**config.mk**
```make
export PLATFORM = asap7
export DESIGN_NAME = fact_ctrl_unit
export DESIGN_NICKNAME = d
export VERILOG_FILES = /design/src/rtl/fact_ctrl_unit.sv
export SDC_FILE = /design/constraint.sdc
export NUM_CORES = 1
export LEC_CHECK = 0
export ABC_CLOCK_PERIOD_IN_PS = 185
export BUFFER_PORTS_ARGS = -buffer_cell BUFx4_ASAP7_75t_R
export CELL_PAD_IN_SITES_DETAIL_PLACEMENT = 0
export CELL_PAD_IN_SITES_GLOBAL_PLACEMENT = 1
export CORE_AREA = 1.2 1.2 5.3 5.5
export CORNER = TC
export CTS_BUF_LIST = BUFx2_ASAP7_75t_R
export DETAILED_ROUTE_END_ITERATION = 10
export DIE_AREA = 0 0 6.5 6.7
export PLACE_DENSITY = 0.55
export SYNTH_ARGS = -nofsm -noshare
export SYNTH_HDL_FRONTEND = slang
export SYNTH_SLANG_ARGS = --single-unit
export TNS_END_PERCENT = 1
```
**constraint.sdc**
```tcl
# times in ps, capacitances in fF
create_clock -name clk -period 185 [get_ports clk]
set_input_delay 37 -clock clk [delete_from_list [all_inputs] [get_ports clk]]
set_output_delay 37 -clock clk [all_outputs]
set_load 1 [all_outputs]
```
**src/rtl/fact_ctrl_unit.sv**
```systemverilog
// Moore control FSM for the factorial datapath: load, multiply/decrement loop, done.
// Build option: define FACT_DONE_HOLD_EN to hold DONE while go stays high.
module fact_ctrl_unit (
  input  logic       clk,
  input  logic       rst,
  input  logic       go,
  input  logic       greater,
  output logic       CNTLD,
  output logic       UD,
  output logic       CE,
  output logic       CNTRST,
  output logic       BUFEN,
  output logic       MUXSEL1,
  output logic       MUXSEL2,
  output logic       REGLD,
  output logic       done,
  output logic [2:0] cs
);

  typedef enum logic [2:0] {
    IDLE  = 3'd0,
    INIT  = 3'd1,
    CHECK = 3'd2,
    MULT  = 3'd3,
    DONE  = 3'd4
  } state_t;

  logic [2:0] cs_q;
  logic [2:0] ns;

  always_ff @(posedge clk or posedge rst) begin
    if (rst) cs_q <= IDLE;
    else     cs_q <= ns;
  end

  always_comb begin
    ns = IDLE;
    unique case (cs_q)
      IDLE:  ns = go ? INIT : IDLE;
      INIT:  ns = CHECK;
      CHECK: ns = greater ? MULT : DONE;
      MULT:  ns = CHECK;
`ifdef FACT_DONE_HOLD_EN
      DONE:  ns = go ? DONE : IDLE;
`else
      DONE:  ns = IDLE;
`endif
      default: ns = IDLE;
    endcase
  end

  // Outputs depend on the state code only; codes 5..7 decode to all zeros.
  always_comb begin
    CNTLD   = 1'b0;
    CE      = 1'b0;
    CNTRST  = 1'b0;
    BUFEN   = 1'b0;
    MUXSEL1 = 1'b0;
    MUXSEL2 = 1'b0;
    REGLD   = 1'b0;
    done    = 1'b0;
    unique case (cs_q)
      IDLE: CNTRST = 1'b1;
      INIT: begin
        CNTLD = 1'b1;
        CE    = 1'b1;
        REGLD = 1'b1;
      end
      CHECK: ;
      MULT: begin
        CE      = 1'b1;
        MUXSEL1 = 1'b1;
        REGLD   = 1'b1;
      end
      DONE: begin
        done    = 1'b1;
        BUFEN   = 1'b1;
        MUXSEL2 = 1'b1;
      end
      default: ;
    endcase
  end

  assign UD = 1'b0;
  assign cs = cs_q;

endmodule

```
======== Word-level counts from Yosys, hierarchy flattened ========
Index checks and enable logic that the tools add are counted.
word-level totals
  input port bits ......................... 4
  output and inout port bits .............. 12
  register bits ........................... 3
  logic and storage cells ................. 15
cells by class
  equal/unequal tests ..................... 4
  reductions and logical operators ........ 2
  multiplexer cells ....................... 8
operators by type and width
  operator                                                          count
  3-bit case mux with 3 select lines                                1
  3-bit by 2-bit == test with 1-bit output (second input constant)  2
  1-bit two-way mux                                                 6
  3-bit by 1-bit == test with 1-bit output (second input constant)  1
  3-bit == test (second input constant)                             1
  3-bit zero test                                                   1
  3-bit two-way mux                                                 1
  2-bit OR reduction                                                1

======== Logic depth before layout (Yosys ltp) ========
Gate-level depths: netlist of the first run.
  word-level depth ........................ 3
  depth in mapped cells ................... 3
  depth with buffers taken out ............ 3

======== Least setup slack after synthesis of the first run ========
OpenSTA, ideal clock, no wires.
  path type ............................... reg2out
  from .................................... reg cs_q[2] (netlist: cs[2])
  to ...................................... out MUXSEL2
  stages on the path, launching flop included .. 4
  setup slack ............................. -3.2 ps
  path buffers ............................ 1
  arrival time ............................ 151.2 ps
  cells stage by stage .................... DFFASRHQNx1 -> INVx1 -> AND3x1 -> BUFx2
between the ends
  longest elaborated chain between the ends .. 2
RTL lines
  element                 line  source
  start, declared         28    logic [2:0] cs_q;
  start signal, assigned  33    else cs_q <= ns;
  3-bit == test           --
  1-bit two-way mux       --
  end, declared           14    output logic MUXSEL2,
Every way passes these cells.

======== Final worst setup path of the first run ========
  from .................................... reg cs_q[0] (netlist: cs[0])
  to ...................................... out CNTLD
between the ends
  longest elaborated chain between the ends .. 2
RTL lines
  element                                   line  source
  3-bit by 1-bit == test with 1-bit output  62    unique case (cs_q)
  1-bit two-way mux                         62
  end, declared                             8     output logic CNTLD,
Every way passes these cells.

==> results of run 1 <==
-- worst max path at each step --
stage                     startpoint       to  slack (ps)  cells past startpoint
after detailed placement       cs[0]    CNTLD           4                      3
final                          cs[0]    CNTLD         -29                      3
after CTS                      cs[0]       CE         -30                      3
after floorplan                cs[2]  MUXSEL2          -3                      3
after global routing           cs[0]       CE         -37                      3
after global placement         cs[0]    CNTLD           6                      3
-- cell usage in the layout, fill, tap and decap left out --
| master | instances |
|---|---|
| BUFx6f | 7 |
| BUFx4 | 6 |
| BUFx2 | 4 |
| INVx1 | 3 |
| AND3x1 | 3 |
| DFFASRHQNx1 | 3 |
| TIEHIx1 | 3 |
| BUFx4f | 3 |
| BUFx3 | 3 |
| AND2x2 | 2 |
| INVx2 | 1 |
| INVx5 | 1 |
| AND2x4 | 1 |
| OA21x2 | 1 |
| OA211x2 | 1 |
| AND4x2 | 1 |
| AND3x4 | 1 |
| TIELOx1 | 1 |
-- critical path: cells and delay by family (launching register included) --
| family | cells | cell delay [ps] |
|---|---|---|
| flip-flops | 1 | 73 |
| buffers and inverters | 2 | 40 |
| AND/OR/NAND/NOR | 1 | 29 |
-- metal layers --
layer	up-vias	track usage
M4	7	0.0165
M7	-	0
M2	119	0.0411
M5	0	0.0195
M1	107	-
M3	22	0.0335
M6	0	0
-- cells by family after synthesis --
kind of cell,count (synthesis),synth area share
buffers and inverters,9,0.207
flip-flops,3,0.404
AO/OA/AOI/OAI,2,0.0777
AND/OR/NAND/NOR,8,0.280
other,2,0.0311
-- final cells by class --
cell class                      instances  area [um2]  area share
Tie cell                                4       0.175      0.0285
Inverter                                5       0.292      0.0475
Clock buffer                            4       0.292      0.0475
Tap cell                               30       0.875       0.143
Multi-Input combinational cell         10        1.12       0.183
Timing Repair Buffer                   19        2.25       0.366
Sequential cell                         3        1.14       0.185
-- stage by stage --
stage	util	cells	power, mW	hold WS [ps]	instance area [um2]
2_1_floorplan	-	26	0.0919	22.5	2.93
3_3_place_gp	0.305	67	0.140	47.6	5.00
3_5_place_dp	0.305	67	0.140	47.9	5.00
4_1_cts	0.374	75	0.210	10.4	6.14
5_1_grt	0.374	75	0.218	10.5	6.14
6_report	0.374	75	0.208	10.6	6.14
-- power groups by stage --
| stage | Clock, mW | Sequential, mW | Combinational [mW] |
|---|---|---|---|
| CTS | 0.0321 | 0.0349 | 0.143 |
| detailed placement | 0 | 0.0404 | 0.0991 |
| finish | 0.0315 | 0.0350 | 0.141 |
| floorplan | 0 | 0.0416 | 0.0504 |
| global route | 0.0339 | 0.0358 | 0.149 |
| global placement | 0 | 0.0401 | 0.0996 |
-- what timing repair did --
action / 4_1_cts / 5_1_grt
setup buffers: 4 / 0
resized for setup: 17 / 0
setup endpoints to repair: 10 / 10
cloned: 0 / 0
pin swaps: 3 / 1
hold buffers: 0 / 0
==> out/metrics.csv, run 1 <==
stage,metric,value,unit
status,status,finished with violations,
status,failed_checks,negative setup slack,
timing,fmax,4660,MHz
route,via_count,255,
setup_path,crit_type,reg2out,
setup_path,rrSetupSlack,16,ps
power_and_ir_drop,cell_internal_pwr,0.143,mW
logic_synthesis,synth-seq-cells,3,
route,wl_m3,25,um
global_route,grt_max_degree,8,
power_and_ir_drop,vdd.ir_drop.worst,6.70,mV
setup_path,worst_setup_path_start_kind,flip-flop,
logic_synthesis,ys_warn_count,1,
logic_synthesis,syn_area,2.81,um2
timing,fin_ws,-29.5,ps
setup_path,path_cells,INVx2 > AND3x1 > BUFx4f,
hold_path,hold_class,in2async,
setup_path,r2r_cells,5,
placed_design,io_buffers,14,
setup_path,timing.rr.end,cs[0],
logic_synthesis,avgSynthCellArea,0.117,um2
route,viasPerCell,3.40,
power_and_ir_drop,leakagePower,5.98,nW
global_route,grt_overflow,0,
route,routed.top_layer,M5,
timing,finalCritPeriodShare,1.16,
global_route,grt_pass1_vias,262,
floorplan,io-pin-count,16,
placed_design,hpwl,55.9,um
cts,root_buffer,BUFx2,
final_layout,nets,50,
power_and_ir_drop,p_sw,0.0648,mW
timing,setup_tns,-223,ps
cts,clk_pin_slew,10,ps
logic_synthesis,synthTopCellsByCount,"AND3x1, BUFx2, DFFASRHQNx1, INVx1, AND2x2",
timing,fin_skew,1.18,ps
cts,cts.sinks,3,
cts,cts_buffer_depth,2,
cts,cts_buffers,3,
placed_design,routabilityCongestion,0.452,
logic_synthesis,synth_seq_area_share,0.404,
timing,finalHoldViolCount,0,
cts,cts_max_level,1,
logic_synthesis,yosys-top-cells-area,"DFFASRHQNx1, AND3x1, BUFx2, AND2x2, AND2x4",
setup_path,path_max_fanout,5,
logic_synthesis,syn_inst,24,
floorplan,fp.dieH,6.70,um
final_layout,largest_register_ff_count,3,
floorplan,start_util,0.172,
power_and_ir_drop,p_per_area,33900,nW/um2
timing,finalSetupViolCount,10,
timing,worstMarginPinSlew,48.7,ps
power_and_ir_drop,switching_share,0.312,
route,wire_per_inst,0.893,um
timing,fin_crit,214,ps
timing,drv_slew,0,
cts,clk_latency,34,ps
final_layout,area_growth_syn_to_layout,118,%
power_and_ir_drop,clkPwrFrac,0.152,
final_layout,final_layout_size_suffix_gt1_frac,0.711,
route,drt_iter0_drc,2,
placed_design,pre_cts_ws,4.33,ps
logic_synthesis,async_flop_share,1.00,
final_layout,fillers,87,
setup_path,cp.required,148,ps
route,first_pass_iters,2,
route,ant_nets,0,
timing,grt_setup_unrepaired,yes,
floorplan,die_area,43.6,um2
floorplan,num_rows,15,
route,dr_wl_m4,11,um
setup_path,crit_path_end_kind,primary output,
logic_synthesis,synthDistinctLibCells,13,
setup_path,r2r-start,cs[1],
route,drcViolationCount,0,
power_and_ir_drop,combPwrFrac,0.680,
logic_synthesis,ys.flop_type,DFFASRHQNx1,
logic_synthesis,synth_top_cell_by_area,DFFASRHQNx1,
timing,relSlewSlack,0.848,
cts,cts_tree,built,
setup_path,cpMaxStageDelayCell,DFFASRHQNx1,
global_route,track_usage,0.0219,
floorplan,core_area,16.4,um2
setup_path,slowest_delay,73,ps
logic_synthesis,yosysTopAreaCellShare,0.404,
flow_run,drv_cap,0,
route,wl,67,um
power_and_ir_drop,seq_power_share,0.168,
setup_path,arrival,177,ps
global_route,grt_pass1_wl,112,um
final_layout,diodes,0,
route,drt-m2-wl,26,um
floorplan,die_width,6.50,um
Note: power is estimated with default switching activity, not from simulation.
==> run 2: changes to the inputs <==
ABC_CLOCK_PERIOD_IN_PS = 210   (was 185)
clock period = 210 ps   (was 185 ps; I/O delays follow)
==> run 2 against run 1 <==
Against the previous run: the run still ends with negative setup slack unresolved; power is 22% lower; die area unchanged; combinational power down 26%; sequential share of layout area grew 1.9 points; largest power group unchanged; register-to-register slack improved by 41 ps; final cell count is 2.7% lower; critical path type unchanged; first-iteration DRC count decreased by 50%; utilization is 3.5 points lower; sequential power decreased by 14%; wire length down 1.5%.
==> out/metrics.csv, run 2 (synthesized netlist as in run 1, its figures left out) <==
stage,metric,value,unit
final_layout,area_growth_syn_to_layout,97.9,%
final_layout,fin_util,0.340,
floorplan,fp.dieH,6.70,um
timing,hold_slack,16.2,ps
cts,cts_buffers,3,
cts,cts_max_level,1,
global_route,track_usage,0.0224,
setup_path,crit_end,REGLD,
global_route,grt_overflow,0,
timing,fmax,4660,MHz
hold_path,hold_class,in2async,
timing,relSlewSlack,0.863,
global_route,grt_pass1_vias,264,
setup_path,startpoint,cs[0],
final_layout,final_common_cell,BUFx4,
final_layout,final_cell_mix,"BUFx4, AND3x1, BUFx2",
timing,finalCritPeriodShare,1.02,
setup_path,cp.required,168,ps
placed_design,pre_cts_ws,24.0,ps
setup_path,r2r_cells,4,
power_and_ir_drop,vdd.ir_drop.worst,5.29,mV
route,drcViolationCount,0,
floorplan,num_rows,15,
timing,setup_tns,-27.2,ps
placed_design,io_buffers,14,
route,wl,66,um
setup_path,crit_type,reg2out,
setup_path,path_max_fanout,5,
timing,grt_setup_unrepaired,yes,
cts,ctsHoldBuffers,0,
power_and_ir_drop,total_power,0.161,mW
route,wire_per_inst,0.904,um
route,wl_m3,30,um
cts,clk_latency,34,ps
timing,fin_crit,215,ps
global_route,grt_pass1_wl,107,um
setup_path,worst_setup_path_start_kind,flip-flop,
placed_design,routabilityCongestion,0.448,
route,dr_wl_m4,6,um
timing,worstMarginPinSlew,43.9,ps
timing,finalSetupViolCount,7,
power_and_ir_drop,p_per_area,28900,nW/um2
floorplan,core_area,16.4,um2
timing,finalHoldViolCount,0,
timing,drv_slew,0,
floorplan,start_util,0.172,
route,ant_nets,0,
final_layout,fillers,96,
setup_path,rrSetupSlack,57,ps
route,viasPerCell,3.58,
floorplan,die_width,6.50,um
final_layout,nets,48,
global_route,grt_max_degree,8,
cts,clk_pin_slew,9,ps
placed_design,hpwl,57.4,um
cts,root_buffer,BUFx2,
timing,fin_skew,1.22,ps
route,drt_iter0_drc,1,
cts,cts.sinks,3,
setup_path,crit_path_end_kind,primary output,
route,drt-m2-wl,19,um
setup_path,r2r-start,cs[1],
status,status,finished with violations,
floorplan,die_area,43.6,um2
setup_path,arrival,173,ps
floorplan,io-pin-count,16,
route,first_pass_iters,2,
final_layout,largest_register_ff_count,3,
cts,cts_buffer_depth,2,
timing,fin_ws,-4.60,ps
final_layout,final_layout_size_suffix_gt1_frac,0.674,
route,via_count,261,
final_layout,diodes,0,
power_and_ir_drop,leakagePower,4.83,nW
status,failed_checks,negative setup slack,
flow_run,drv_cap,0,
setup_path,timing.rr.end,cs[0],
cts,cts_tree,built,
[run 2: cell types whose count changed in the layout (fill, tap and decap cells not counted), sizes merged]
cell and delta:
BUF -2
[run 2: layout make-up]
type | count | area [um2] | area share
Timing Repair Buffer | 17 | 1.79 | 0.322
Sequential cell | 3 | 1.14 | 0.204
Multi-Input combinational cell | 10 | 1.01 | 0.181
Tap cell | 30 | 0.875 | 0.157
Clock buffer | 4 | 0.292 | 0.0524
Inverter | 5 | 0.292 | 0.0524
Tie cell | 4 | 0.175 | 0.0314
[run 2: layer usage]
layer,vias to the layer above,GRT usage,share of wire
M2,124,0.0274,0.29
M1,103,-,-
M7,-,0,0
M5,0,0.0329,0.14
M3,21,0.0396,0.45
M4,13,0.0145,0.091
M6,0,0,0
[run 2: through the flow]
step	instance area, um2	std cells
after global placement	5.00	67
after CTS	5.55	73
after global routing	5.57	73
final	5.57	73
after floorplan	2.90	26
after detailed placement	5.00	67
[run 2: where the power goes]
group	switching, mW	leakage, nW	internal, mW
logic	0.0376	4.07	0.0660
registers	0.00536	0.485	0.0249
clock network	0.00839	0.273	0.0189
[run 2: worst max-delay path: stages (launching register included)]
cell and delay, ps:
DFFASRHQNx1 71, INVx2 21, AND2x2 23, BUFx4 23
[run 2: timing repair]
action | 4_1_cts | 5_1_grt
pin swaps | 2 | 1
resized for setup | 2 | 1
hold endpoints to repair | 0 | 0
setup buffers | 2 | 0
setup endpoints to repair | 8 | 8
[run 2: how the worst min path moves through the flow]
| stage | startpoint | endpoint | slack [ps] |
|---|---|---|---|
| after CTS | rst | cs[0] | 16 |
| after detailed placement | rst | cs[1] | 53 |
| final | rst | cs[0] | 16 |
| after global placement | rst | cs[1] | 53 |
| after global routing | rst | cs[0] | 15 |
| after floorplan | rst | cs[0] | 28 |
==> run 3: changes to the inputs <==
ABC_CLOCK_PERIOD_IN_PS = 260   (was 210)
clock period = 260 ps   (was 210 ps; I/O delays follow)
==> run 3 against run 2 <==
Against the previous run: the flow now finishes without violations; cell area fell by 6.5%; critical path depth stayed put; sequential power increased by 1%; clock power shrank 19%; final cell count is 4.1% lower; count of clock-buffer cells in the layout unchanged; global-route usage hardly changed; power shrank 27%; wire length decreased by 1.5%; critical endpoint is now MUXSEL2; clock skew is 0.14 ps lower; flip-flop and latch count unchanged; die area stayed put.
==> out/metrics.csv, run 3 (synthesized netlist as in run 1, its figures left out) <==
stage,metric,value,unit
floorplan,core_area,16.4,um2
route,wl,65,um
timing,setup_tns,0,ps
cts,cts_buffers,3,
global_route,grt_overflow,0,
floorplan,io-pin-count,16,
floorplan,die_area,43.6,um2
final_layout,area_growth_syn_to_layout,85.0,%
cts,cts.sinks,3,
final_layout,final_layout_size_suffix_gt1_frac,0.650,
final_layout,largest_register_ff_count,3,
final_layout,nets,45,
route,drt_iter0_drc,4,
timing,fin_crit,246,ps
setup_path,cpLargestDelayFamily,flip-flops,
setup_path,critical_path_depth,3,
placed_design,post_dp_cell_area,4.91,um2
cts,cts_buffer_depth,2,
floorplan,fp.dieH,6.70,um
setup_path,slowest_delay,78,ps
route,routed.top_layer,M5,
cts,cts-resized-gates,0,
timing,grt_setup_unrepaired,no,
route,drt-m2-wl,19,um
route,via_count,243,
placed_design,placedCellCount,66,
final_layout,fin_area,5.21,um2
setup_path,cpMaxStageDelayCell,DFFASRHQNx1,
timing,finalCritPeriodShare,0.947,
placed_design,routabilityCongestion,0.447,
flow_run,drv_cap,0,
setup_path,crit_type,reg2out,
placed_design,hpwl,57.4,um
floorplan,num_rows,15,
hold_path,hold_class,in2async,
floorplan,die_width,6.50,um
route,viasPerCell,3.47,
final_layout,final_cell_mix,"BUFx4, AND3x1, BUFx2",
power_and_ir_drop,p_per_area,22700,nW/um2
global_route,grt_pass1_vias,249,
setup_path,arrival,194,ps
setup_path,path_max_fanout,8,
timing,fin_skew,1.08,ps
timing,worstMarginPinSlew,64.3,ps
global_route,grt_max_degree,9,
timing,finalSetupViolCount,0,
status,status,"complete, no violations",
timing,finalHoldViolCount,0,
route,wl_m3,29,um
global_route,grt_pass1_wl,104,um
cts,root_buffer,BUFx2,
setup_path,rrSetupSlack,99,ps
cts,cts_setup_buffers,0,
setup_path,r2r-start,cs[1],
final_layout,diodes,0,
placed_design,io_buffers,14,
setup_path,crit_path_end_kind,primary output,
floorplan,start_util,0.172,
setup_path,r2r_cells,3,
cts,clk_latency,34,ps
final_layout,layout.cells.non_filler,70,
setup_path,critical_path.n_buffers_inverters,2,
route,ant_nets,0,
setup_path,timing.rr.end,cs[0],
timing,fmax,4060,MHz
cts,ctsHoldBuffers,0,
timing,hold_slack,26.3,ps
cts,cts_tree,built,
setup_path,cp.required,208,ps
timing,relSlewSlack,0.799,
final_layout,fin_util,0.317,
route,drcViolationCount,0,
final_layout,final_common_cell,BUFx4,
cts,clk_pin_slew,9,ps
cts,cts_max_level,1,
route,wire_per_inst,0.929,um
power_and_ir_drop,leakagePower,4.25,nW
timing,drv_slew,0,
route,dr_wl_m4,6,um
power_and_ir_drop,vdd.ir_drop.worst,3.21,mV
setup_path,path_cells,INVx1 > AND3x1 > BUFx4,
setup_path,worst_setup_path_start_kind,flip-flop,
global_route,track_usage,0.0224,
route,first_pass_iters,2,
## run 3: how the worst max path moves through the flow
stage | startpoint | to | slack (ps)
after floorplan | cs[2] | MUXSEL2 | 57
after global placement | cs[2] | BUFEN | 53
after detailed placement | cs[2] | MUXSEL2 | 50
after CTS | cs[2] | MUXSEL2 | 12
after global routing | cs[2] | MUXSEL2 | 5
final | cs[2] | MUXSEL2 | 14
## run 3: metrics by stage
stage | setup slack (ps) | power, mW
after floorplan | 56.8 | 0.0647
after global placement | 52.5 | 0.0979
after detailed placement | 50.1 | 0.0975
after CTS | 12.1 | 0.120
after global routing | 5.09 | 0.125
final | 13.8 | 0.118
## run 3: final cells by class
| type | count | area (um2) |
|---|---|---|
| multi-input cells | 10 | 1.01 |
| fillers | 92 | 11.2 |
| inverters | 5 | 0.292 |
| clock buffers | 4 | 0.292 |
| flip-flops and latches | 3 | 1.14 |
| tie cells | 4 | 0.175 |
| repair buffers | 14 | 1.43 |
| well taps | 30 | 0.875 |
## run 3: routing by layer
layer / global-route usage / vias to the layer above
M7: 0 / -
M6: 0 / 0
M5: 0.0340 / 0
M4: 0.0126 / 14
M3: 0.0373 / 20
M2: 0.0309 / 112
M1: - / 97
## run 3: power breakdown
part           switching, mW  leakage [nW]  internal (mW)
clock                0.00692         0.273         0.0153
sequential            0.0105         0.485         0.0201
combinational         0.0208          3.49         0.0443
